File: src/rtl/pll_reset_sequencer.sv
// rtl/pll_reset_sequencer.sv - iCE40 PLL reset/lock sequencer and core reset generator
//
// Runs on the always-present board reference clock. Pulses the PLL RESETB,
// waits for a synchronized LOCK, qualifies it as stable, then releases the
// core reset. Loss of lock, a lock timeout or a restart request re-runs the
// whole sequence.
//
// Ports:
//   clock         in   reference clock, rising edge
//   reset_n       in   asynchronous active-low reset
//   locked        in   PLL LOCK pin (asynchronous, synchronized internally)
//   restart       in   single-cycle request to re-run the sequence
//   clear_status  in   clears lock_lost and retry_count
//   pll_resetb    out  PLL RESETB, low = PLL held in reset
//   core_reset_n  out  registered active-low core reset
//   ready         out  high only while in RUN
//   lock_lost     out  sticky: lock dropped while in RUN
//   retry_count   out  saturating count of lock timeouts
module pll_reset_sequencer #(
  parameter int RESET_CYCLES  = 16,
  parameter int LOCK_TIMEOUT  = 65536,
  parameter int STABLE_CYCLES = 1024,
  parameter int CNT_WIDTH     = 17
) (
  input  logic       clock,
  input  logic       reset_n,
  input  logic       locked,
  input  logic       restart,
  input  logic       clear_status,
  output logic       pll_resetb,
  output logic       core_reset_n,
  output logic       ready,
  output logic       lock_lost,
  output logic [3:0] retry_count
);

  typedef enum logic [1:0] {
    PLL_RST   = 2'd0,
    WAIT_LOCK = 2'd1,
    STABLE    = 2'd2,
    RUN       = 2'd3
  } state_t;

  localparam logic [CNT_WIDTH-1:0] RESET_LAST   = CNT_WIDTH'(RESET_CYCLES - 1);
  localparam logic [CNT_WIDTH-1:0] TIMEOUT_LAST = CNT_WIDTH'(LOCK_TIMEOUT - 1);
  localparam logic [CNT_WIDTH-1:0] STABLE_LAST  = CNT_WIDTH'(STABLE_CYCLES - 1);

  state_t               state;
  state_t               state_n;
  logic [CNT_WIDTH-1:0] cnt;
  logic [CNT_WIDTH-1:0] cnt_n;
  logic                 locked_m;
  logic                 locked_s;
  logic                 set_lock_lost;
  logic                 timeout_evt;

  // Two-flop synchronizer for the asynchronous LOCK pin.
  always_ff @(posedge clock or negedge reset_n) begin
    if (!reset_n) begin
      locked_m <= 1'b0;
      locked_s <= 1'b0;
    end else begin
      locked_m <= locked;
      locked_s <= locked_m;
    end
  end

  always_comb begin
    state_n       = state;
    cnt_n         = cnt + 1'b1;
    set_lock_lost = 1'b0;
    timeout_evt   = 1'b0;
    case (state)
      PLL_RST: begin
        if (cnt == RESET_LAST) state_n = WAIT_LOCK;
      end
      WAIT_LOCK: begin
        if (locked_s) begin
          state_n = STABLE;
        end else if (cnt == TIMEOUT_LAST) begin
          state_n     = PLL_RST;
          timeout_evt = 1'b1;
        end
      end
      STABLE: begin
        if (!locked_s) state_n = WAIT_LOCK;
        else if (cnt == STABLE_LAST) state_n = RUN;
      end
      RUN: begin
        cnt_n = '0;
        if (!locked_s) begin
          state_n       = PLL_RST;
          set_lock_lost = 1'b1;
        end
      end
      default: state_n = PLL_RST;
    endcase
    // restart overrides everything, and is not a lock loss or a timeout.
    if (restart) begin
      state_n       = PLL_RST;
      set_lock_lost = 1'b0;
      timeout_evt   = 1'b0;
    end
    // Counter starts from zero on every state entry, including a restart
    // issued while already in PLL_RST.
    if (restart || (state_n != state)) cnt_n = '0;
  end

  // Outputs are registered from next state so they change on the same edge
  // as the state register.
  always_ff @(posedge clock or negedge reset_n) begin
    if (!reset_n) begin
      state        <= PLL_RST;
      cnt          <= '0;
      pll_resetb   <= 1'b0;
      core_reset_n <= 1'b0;
      ready        <= 1'b0;
      lock_lost    <= 1'b0;
      retry_count  <= 4'd0;
    end else begin
      state        <= state_n;
      cnt          <= cnt_n;
      pll_resetb   <= (state_n != PLL_RST);
      core_reset_n <= (state_n == RUN);
      ready        <= (state_n == RUN);
      if (set_lock_lost) lock_lost <= 1'b1;
      else if (clear_status) lock_lost <= 1'b0;
      if (timeout_evt) begin
        if (retry_count != 4'd15) retry_count <= retry_count + 4'd1;
      end else if (clear_status) begin
        retry_count <= 4'd0;
      end
    end
  end

endmodule

File: config.mk
export PLATFORM = ihp-sg13g2
export DESIGN_NAME = pll_reset_sequencer
export DESIGN_NICKNAME = d
export VERILOG_FILES = /design/src/rtl/pll_reset_sequencer.sv
export SDC_FILE = /design/constraint.sdc
export NUM_CORES = 1
export LEC_CHECK = 0
export CAP_MARGIN = 20
export CORE_MARGIN = 24
export CORE_UTILIZATION = 50
export CTS_CLUSTER_SIZE = 6
export DETAILED_ROUTE_END_ITERATION = 7
export DONT_BUFFER_PORTS = 1
export GPL_TIMING_DRIVEN = 0
export PLACE_DENSITY = 0.66
export SYNTH_ARGS = -nofsm -noshare
export SYNTH_HDL_FRONTEND = slang
export SYNTH_SLANG_ARGS = --single-unit
export TNS_END_PERCENT = 1
File: constraint.sdc
create_clock -name clock -period 2.3 [get_ports clock]
set_clock_uncertainty 0.2 [all_clocks]
set_input_delay 0.23 -clock clock [delete_from_list [all_inputs] [get_ports clock]]
set_output_delay 0.23 -clock clock [all_outputs]
set_load 0.02 [all_outputs]
==> results of run 1 <==
[cell usage in the layout (no fill, tap or decap), drive strengths merged, types with 6 or more instances in the layout]
master and count:
nor3 8, nand2b 6, a21oi 8, xor2 8
nand2 13, nor2 20, buf 13, nand3 9
dfrbpq 28, xnor2 7
[through the flow]
step / util (%) / setup slack (ns) / instance area (µm²) / hold WS [ns] / power (µW)
after detailed placement: 54.8 / 0.563 / 2450 / -0.00659 / 686
after global routing: 58.7 / 0.361 / 2620 / 0.0104 / 890
after CTS: 57.8 / 0.542 / 2590 / 0.00632 / 870
after global placement: 54.6 / 0.589 / 2440 / -0.0137 / 685
after floorplan: - / 0.814 / 2440 / -0.0164 / 682
final: 58.7 / 0.548 / 2620 / 0.00287 / 865
[state kept, by name (all words and copies together), names as in the netlist]
signal,cells
locked_s,1
retry_count,4
ready,1
lock_lost,1
locked_m,1
cnt,17
state,2
pll_resetb,1
[cell type report]
class,instances,area (µm²),share of cell area [%]
buffer,2,14.5,0.553
timing repair buffer,10,109,4.15
clock buffer,5,72.6,2.77
multi-input combinational,106,1050,39.8
inverter,2,10.9,0.415
sequential,28,1370,52.3
[power by group]
part,switching (µW),internal (µW)
combinational,12.9,9.71
clock,95.7,80.4
sequential,4.30,661
[per-layer routing]
metal   vias up  share of wire [%]  wire (µm)
Metal3        7                 42       1500
Metal5        -                  0          0
Metal1      530                  -          -
Metal4        0                2.1         73
Metal2      406                 55       1960
[worst max-delay path by stage]
stage,from,to,slack (ns),cells past startpoint
floorplan,cnt[0],retry_count[1],0.81,5
global placement,cnt[0],retry_count[1],0.59,5
detailed placement,cnt[0],cnt[16],0.56,5
CTS,cnt[0],cnt[16],0.54,5
global route,cnt[0],cnt[16],0.36,5
finish,cnt[0],cnt[16],0.55,5
[logic make-up after synthesis]
logic type / after synthesis / synth area share, %
compound gates: 14 / 5.57
xor+xnor: 15 / 8.92
buf+inv: 4 / 1.04
flops: 28 / 56.2
simple gates: 77 / 28.3
==> results by group, run 1 <==
Global routing
  – Layer with the highest usage: Metal2
  – Grt Metal3 use: approximately 5.3%
  – Metal2 GRT Util: a little over a tenth
  – Initial antenna violation count: 0
  – Pin count of the biggest net entering global routing: 29
  – Metal4 Resource Use GR: 0%
  – First-pass GRT wire length: between 5 and 6 mm
  – Vias in the first global route: approximately 940
  – GR Util All Layers: between 3 and 4%
  – Grt total ovfl: 0

Power and ir drop
  – Cell area power density: between 300 and 400 nW/µm²
  – Leak: roughly 0.12 µW
  – Max VDD drop: about 2 mV

Critical path
  – Path type of the worst setup path: flip-flop to flip-flop
  – Buf/Inv on CP: 0
  – Cells on worst reg2reg path: 5
  – CP Capture Type: flip-flop
  – Reg2Reg Setup Slack: 0.55 ns
  – Delay-heaviest family, CP: simple AND/OR/NAND/NOR gates
  – Worst R2R Start: cnt[0]
  – Crit path cell chain: nand4_1, nor4_2, nand3_1, or2_1, a221oi_1
  – Reg-to-Reg End: cnt[16]
  – Max incr delay on CP: 0.37 ns
  – Critical-path top delay cell: nor4_2
  – Max FO, Critical Path: 7
  – Startpoint Class: flip-flop
  – Worst Path Required: between 2 and 2.5 ns
  – Worst EP arrival: 1.61 ns

STA
  – Unrepaired setup endpoints after global routing: false
  – Sum of negative setup slack: 0 ns
  – Fin crit period: around 1.8 ns
  – Worst slew pin tran: 0.358 ns
  – Hold Violations, Final: 0
  – # setup viols final: 0
  – Final period util: 76.2%
  – FMAX: roughly 570 MHz
  – Relative slew slack: a little under nine tenths
  – Max-fanout violation count: 0
  – Fin. max-slew vios: 0

Logic synthesis
  – Ys Warns: 1
  – Seq/Total Area, Yosys: 56.2%
  – Syn_area_per_cell: 17.7 µm²
  – Gate Count Post-Synth: 138
  – Post-synth top cells: 28 x dfrbpq_1, 20 x nor2_1, 13 x nand2_1
  – Syn Nets: about 140
  – Distinct cells, synth: 24
  – Top_reg_cell synth: dfrbpq_1
  – Post-synth top area share: a little under three fifths
  – Top-count cell post-synth: dfrbpq_1
  – #FFs+latches synth: 28
  – Synth Cell Area: roughly 2400 µm²
  – Area leader, netlist: dfrbpq_1
  – Area contributors post-synth: dfrbpq_1 56%, nor2_1 5.9%, xor2_1 4.8%, xnor2_1 4.2%, nand2_1 3.9%

Run status
  – Status: finished clean

Die
  – Die Wd: around 120 µm
  – Core ar.: between 4000 and 5000 µm²
  – Total Die Area: about 14,000 µm²
  – Tap cells: 0
  – Ports: 13
  – Initial Utilization: 54.6%
  – Die H: ~120 µm
  – Row cnt: 17

CTS
  – CTS tree: built
  – Worst-Skew Late Latency: 0.20 ns
  – Clock Root Buffer: buf_4
  – Setup Fix Bufs, Post-CTS: 0
  – Maximum clock path buffer count: 2
  – H-tree level count: 2
  – CTS Hold Bufs: 4
  – PostCTS Resize Cnt: 0
  – CTS sink cnt: 28
  – CTS Buf Count: 5
  – Clock transition at path regs: about 0.05 ns

Place
  – Routability Congestion: slightly below 0.5
  – DP HPWL: 2.49 mm
  – # port buffers: 0
  – Placed cells: approximately 140

Final layout
  – Post-Layout Cell Count: ~150
  – Share of cells above drive strength 1: about 3.9%
  – Final nets: 160
  – Filler Cell Count: 240
  – Diode count: 0
  – Synthesis-to-layout area growth: 7.43%

Route
  – Drt initial violations: 49
  – ANT nets after route: 0
  – TritonRoute pass-1 iters: 4
  – Routed WL: about 3.5 mm
  – Vias: between 900 and 1,000
  – DR vias/cell: about 6
  – Number of remaining DRC errors: 0
  – WL per Instance: approximately 23 µm

Min path
  – Hold Path Depth: 0
  – HP Class: flip-flop to flip-flop
  – Hold endpoint: locked_s
  – Hold path start: locked_m

Flow run
  – Max-cap violations: 0
Note: power is estimated with default switching activity, not from simulation.
==> run 2, diff against run 1 <==
Settings changed: ABC_AREA set to 1, PLACE_DENSITY 0.66 to 0.69.
Clock period 2.3 ns to 1.6 ns, I/O delays scaled along.
==> results by group, run 2 <==
Die
  – Row cnt: 18
  – Ports: 13
  – Die H: approximately 120 µm
  – Tap cells: 0
  – Die Wd: around 120 µm
  – Core ar.: just under 5000 µm²
  – Initial Utilization: about 52%
  – Total Die Area: 14,200 µm²

Final layout
  – Post-route cell area: a little over 3000 µm²
  – Max FFs per register: 17
  – Synthesis-to-layout area growth: 20.2%
  – Filler Cell Count: between 200 and 250
  – Most frequent cells in the layout: 26 x dfrbpq_1, 23 x buf_1, 17 x inv_1
  – Largest registers: cnt: 17 flops, retry_count: 4 flops, state: 2 flops
  – Share of cells above drive strength 1: 22.4%
  – Commonest non-fill, non-tap cell in the layout: dfrbpq_1
  – Reg with most FFs: cnt
  – Footprint of the multi-input gates: 1040 µm²
  – Sequential Area: 1380 µm²
  – Final nets: 190
  – Diode count: 0

Power and ir drop
  – Leak: about 0.13 µW
  – Pint: 1090 µW
  – Switching power: between 150 and 200 µW
  – Max VDD drop: approximately 2.7 mV
  – Clock share of power: approximately a fifth
  – Cell area power density: about 410 nW/µm²
  – Sequential Power Share: 75.9%
  – Comb pwr share: 4.0%
  – Sw frac: 13.3%

STA
  – FMAX: 531 MHz
  – Unrepaired setup endpoints after global routing: true
  – Max-fanout violation count: 0
  – Relative slew slack: 90.5%
  – Fin crit period: 1.88 ns
  – Final period util: 118%
  – Fin. max-slew vios: 0
  – Hold Violations, Final: 0
  – Worst slew pin tran: between 0.2 and 0.25 ns
  – Setup ws final: -0.284 ns
  – # setup viols final: 24

Critical path
  – Startpoint Class: flip-flop
  – Cells on worst reg2reg path: 13
  – Worst EP arrival: ~1.8 ns
  – CP Capture Type: flip-flop
  – Path type of the worst setup path: flip-flop to flip-flop
  – Reg2Reg Setup Slack: -0.28 ns
  – Max FO, Critical Path: 3
  – Worst Path Required: around 1.5 ns

Route
  – ANT nets after route: 0
  – Metal3 Routed Length: ~1.6 mm
  – DR vias/cell: between 6 and 7
  – Routed WL: slightly above 4 mm
  – Drt initial violations: 84
  – Metal4 routed WL: about 50 µm
  – Metal2 wire length: approximately 2.4 mm
  – Vias: about 1,100
  – WL per Instance: approximately 23 µm
  – TritonRoute pass-1 iters: 5
  – Number of remaining DRC errors: 0

Global routing
  – First-pass GRT wire length: about 6.7 mm
  – Initial antenna violation count: 0
  – Vias in the first global route: 1,082
  – GR Util All Layers: ~4%
  – Pin count of the biggest net entering global routing: 29
  – Grt total ovfl: 0

Place
  – DP HPWL: 2.61 mm
  – Dpl cell area: between 2000 and 3000 µm²
  – DP Worst Slack: -1.04 ns
  – # port buffers: 0
  – Routability Congestion: about 0.46

Logic synthesis
  – Top-count cell post-synth: dfrbpq_1
  – Syn Nets: between 100 and 150
  – Area contributors post-synth: dfrbpq_1 54%, nor3_2 8.4%, xnor2_1 6.9%, nand2_1 4.9%, inv_1 3.9%
  – Gate Count Post-Synth: roughly 140
  – Synth Cell Area: around 2500 µm²
  – Post-synth top cells: 28 x dfrbpq_1, 18 x inv_1, 17 x nand2_1
  – Seq/Total Area, Yosys: approximately 54%
  – Ys Warns: 1
  – Syn_area_per_cell: about 18 µm²
  – #FFs+latches synth: 28
  – Top_reg_cell synth: dfrbpq_1
  – Distinct cells, synth: 20
  – Post-synth top area share: a little over half
  – Area leader, netlist: dfrbpq_1

CTS
  – Clock transition at path regs: approximately 0.05 ns
  – CTS Buf Count: 5
  – Maximum clock path buffer count: 2
  – H-tree level count: 2
  – CTS tree: built
  – CTS sink cnt: 28
  – Worst-Skew Late Latency: around 0.19 ns
  – Clock Root Buffer: buf_4

Min path
  – HP Class: flip-flop to flip-flop
  – Hold Path Depth: 0

Run status
  – Status: finished with violations
  – Failing checks: negative setup slack

Flow run
  – Max-cap violations: 0
run 2: cell count changes after synthesis, moves of 3 or more:
| cell | change |
|---|---|
| inv_1 | +16 |
| nor2_1 | -15 |
| nor3_2 | +13 |
| xor2_1 | -8 |
| o21ai_1 | +5 |
| xnor2_1 | +5 |
| a21oi_1 | -4 |
| nand2_1 | +4 |
| nand3_1 | -4 |
| and4_1 | -3 |
| nand2_2 | +3 |
run 2: final cells by class:
cell class	count	share of cell area [%]
timing repair buffer	34	13.2
multi-input combinational	95	34.2
sequential	28	45.1
inverter	18	3.28
clock buffer	5	2.38
buffer	3	1.79
run 2: kinds of logic (layout without fill, tap and decap cells):
logic type             Yosys count  in the layout  synth area share, %
AO/OA/AOI/OAI                   15             15                 5.73
XOR/XNOR                        12             12                 6.87
buffers and inverters           21             60                 6.01
flip-flops                      28             28                 54.1
AND/OR/NAND/NOR                 68             68                 27.3
run 2: through the flow:
step           instances  utilization [%]  setup TNS (ns)  total power (µW)  hold WS [ns]
6_report             183             63.0           -5.56              1260       0.00128
3_3_place_gp         144             52.4          -15.21               987       -0.0134
4_1_cts              175             61.5           -6.67              1260       0.00344
2_1_floorplan        144                -           -7.91               984       -0.0164
5_1_grt              183             63.0           -7.86              1290        0.0156
3_5_place_dp         146             52.7          -19.59               989      -0.00937
run 2: path summary, 6_finish.rpt:
| kind | startpoint | to |
|---|---|---|
| worst max-delay path | cnt[1] | cnt[15] |
| worst min-delay path | locked_m | locked_s |
| worst max register to register | cnt[1] | cnt[15] |
| worst min register to register | locked_m | locked_s |
| max in group asynchronous | reset_n | cnt[14] |
| min in group asynchronous | reset_n | cnt[2] |
run 2: power by group through the flow:
stage	sequential [µW]	clock (µW)	combinational [µW]
floorplan	967	0	17.3
finish	954	253	50.7
global placement	967	0	20.2
global route	953	281	55.2
detailed placement	967	0	21.2
CTS	954	259	44.9
run 2: repair_timing:
item	in CTS	in global routing
setup buffers	19	5
hold buffers	5	0
setup endpoints to repair	24	24
resized for setup	22	4
endpoints found under the hold margin	37	0
pin swaps	12	13
run 2: worst max-delay path, stage by stage, from the launching register on:
cell,delay (ns)
dfrbpq_2,0.20
nand2_2,0.06
nor3_2,0.09
nand4_1,0.16
nor3_2,0.13
nand4_1,0.18
nor3_2,0.13
nand3_1,0.16
nand2_2,0.08
nand3_1,0.11
nand2_2,0.07
buf_8,0.09
buf_1,0.07
nor3_2,0.04
run 2: per-layer routing:
metal	up-vias	share of wire, %	GRT usage (%)
Metal5	-	0	0
Metal4	0	1.2	0
Metal3	18	40	5.92
Metal2	511	59	11.1
Metal1	580	-	-
==> run 3, diff against run 2 <==
Settings changed: PLACE_DENSITY 0.69 to 0.66.
Clock period 1.6 ns to 1.8 ns, I/O delays scaled along.
==> results by group, run 3 (synthesis results as in run 2) <==
CTS
  – CTS tree: built
  – Worst-Skew Late Latency: approximately 0.19 ns
  – Maximum clock path buffer count: 2
  – Clock Root Buffer: buf_4
  – CTS Buf Count: 5
  – CTS sink cnt: 28
  – H-tree level count: 2
  – Clock transition at path regs: roughly 0.050 ns

Final layout
  – Final nets: between 150 and 200
  – Synthesis-to-layout area growth: 18.8%
  – Largest registers: cnt: 17 flops, retry_count: 4 flops, state: 2 flops
  – Post-route cell area: around 3000 µm²
  – Max FFs per register: 17
  – Most frequent cells in the layout: 26 x dfrbpq_1, 21 x buf_1, 16 x inv_1
  – Share of cells above drive strength 1: 21.7%
  – Diode count: 0
  – Post-Layout Cell Count: 180
  – Reg with most FFs: cnt
  – Commonest non-fill, non-tap cell in the layout: dfrbpq_1

STA
  – Max-fanout violation count: 0
  – Final period util: 99.7%
  – # setup viols final: 0
  – FMAX: 557 MHz
  – Fin crit period: 1.79 ns
  – Worst slew pin tran: about 0.23 ns
  – Hold Violations, Final: 0
  – Fin. max-slew vios: 0
  – Unrepaired setup endpoints after global routing: true
  – Final hold slack: roughly 0.0015 ns
  – Relative slew slack: roughly nine tenths

Route
  – Number of remaining DRC errors: 0
  – Vias: between 1,000 and 1,500
  – WL per Instance: 23.3 µm
  – ANT nets after route: 0
  – DR vias/cell: 6.01
  – Drt initial violations: 61
  – TritonRoute pass-1 iters: 4
  – Routed WL: between 4 and 5 mm

Place
  – DP HPWL: between 2 and 3 mm
  – # port buffers: 0
  – Placed cells: between 100 and 150
  – Dpl cell area: between 2000 and 3000 µm²
  – Routability Congestion: around 0.46

Global routing
  – GR Util All Layers: under 10%
  – Grt total ovfl: 0
  – Vias in the first global route: between 1,000 and 1,500
  – Initial antenna violation count: 0
  – Pin count of the biggest net entering global routing: 29
  – First-pass GRT wire length: around 7.0 mm

Die
  – Tap cells: 0
  – Initial Utilization: a little over half
  – Ports: 13
  – Total Die Area: about 14,000 µm²
  – Die H: about 120 µm
  – Die Wd: 119 µm
  – Row cnt: 18
  – Core ar.: 4830 µm²

Critical path
  – Crit path cell chain: nand2_2, nor3_2, nand4_1, nor3_2, nand4_1, nor3_2, nand3_1, nand2_2, nand3_1, nand2_2, buf_8, buf_16, nor3_2
  – Worst EP arrival: roughly 1.7 ns
  – CP Capture Type: flip-flop
  – Worst Path Required: between 1.5 and 2 ns
  – Cells on worst reg2reg path: 13
  – Max incr delay on CP: around 0.2 ns
  – Critical-path top delay cell: dfrbpq_2
  – Worst setup startpoint: cnt[1]
  – Crit path to: cnt[8]
  – Path type of the worst setup path: flip-flop to flip-flop
  – Worst R2R Start: cnt[1]
  – Most frequent CP cell: nor3_2
  – Reg-to-Reg End: cnt[8]
  – Reg2Reg Setup Slack: 0.006 ns
  – Max FO, Critical Path: 8
  – Startpoint Class: flip-flop

Power and ir drop
  – Max VDD drop: around 2.6 mV
  – Leak: roughly 0.13 µW
  – Cell area power density: roughly 370 nW/µm²

Run status
  – Status: finished clean

Min path
  – HP Class: flip-flop to flip-flop
  – Hold path start: locked_m

Flow run
  – Max-cap violations: 0
==> run 3: cell count changes in the layout (fill, tap and decap cells not counted) <==
cell,previous run,this run
buf_1,23,21
a21oi_1,3,4
a21oi_2,2,1
buf_2,2,1
inv_1,17,16
inv_2,1,2
nor3_1,7,8
nor3_2,14,13
==> run 3: area by class of cell <==
type | instances | area (µm²)
fill | 243 | 1820
multi-input combinational | 95 | 1030
timing repair buffer | 31 | 379
inverter | 18 | 102
clock buffer | 5 | 72.6
sequential | 28 | 1380
buffer | 3 | 54.4
==> run 3: layer usage <==
| layer | part of all wire (%) | vias to the layer above | track usage [%] | wire length [µm] |
|---|---|---|---|---|
| Metal1 | - | 577 | - | - |
| Metal2 | 58 | 475 | 12.3 | 2440 |
| Metal3 | 39 | 28 | 5.87 | 1620 |
| Metal4 | 2.8 | 2 | 0 | 119 |
| Metal5 | 0.38 | - | 0 | 16 |
==> run 3: per-stage QoR <==
step | util (%) | TNS (ns) | worst slack (ns) | total power, µW
floorplan | - | -3.14 | -0.193 | 875
global placement | 52.4 | -10.39 | -0.509 | 877
detailed placement | 52.7 | -14.72 | -0.834 | 879
CTS | 61.6 | -0.886 | -0.0649 | 1120
global route | 62.3 | -2.56 | -0.148 | 1150
finish | 62.3 | 0 | 0.00610 | 1120
==> run 3: report_power, final <==
part | total [µW] | internal [µW] | switching (µW)
combinational | 45.8 | 21.5 | 24.3
sequential | 848 | 845 | 2.57
clock | 226 | 103 | 123
total | 1120 | 970 | 150
==> run 3: what timing repair did <==
action | 4_1_cts | 5_1_grt
setup buffers | 22 | 2
setup endpoints to repair | 24 | 24
gates resized for setup | 20 | 4
hold buffers | 5 | 0
pin swaps | 18 | 14
hold endpoints to repair | 34 | 0
gates cloned | 0 | 0
==> run 3: how the worst min path moves through the flow <==
stage | slack, ns | to | cells past startpoint
final | 0.002 | locked_s | 0
after global routing | 0.008 | locked_s | 0
after CTS | 0.003 | locked_s | 0
after detailed placement | -0.01 | locked_s | 0
after global placement | -0.01 | locked_s | 0
after floorplan | -0.02 | locked_s | 0
==> run 3: critical path: cells and delay by family (launching register included) <==
family | cells | cell delay (ns)
and+or+nand+nor | 11 | 1.14
DFF | 1 | 0.20
buffers and inverters | 2 | 0.16
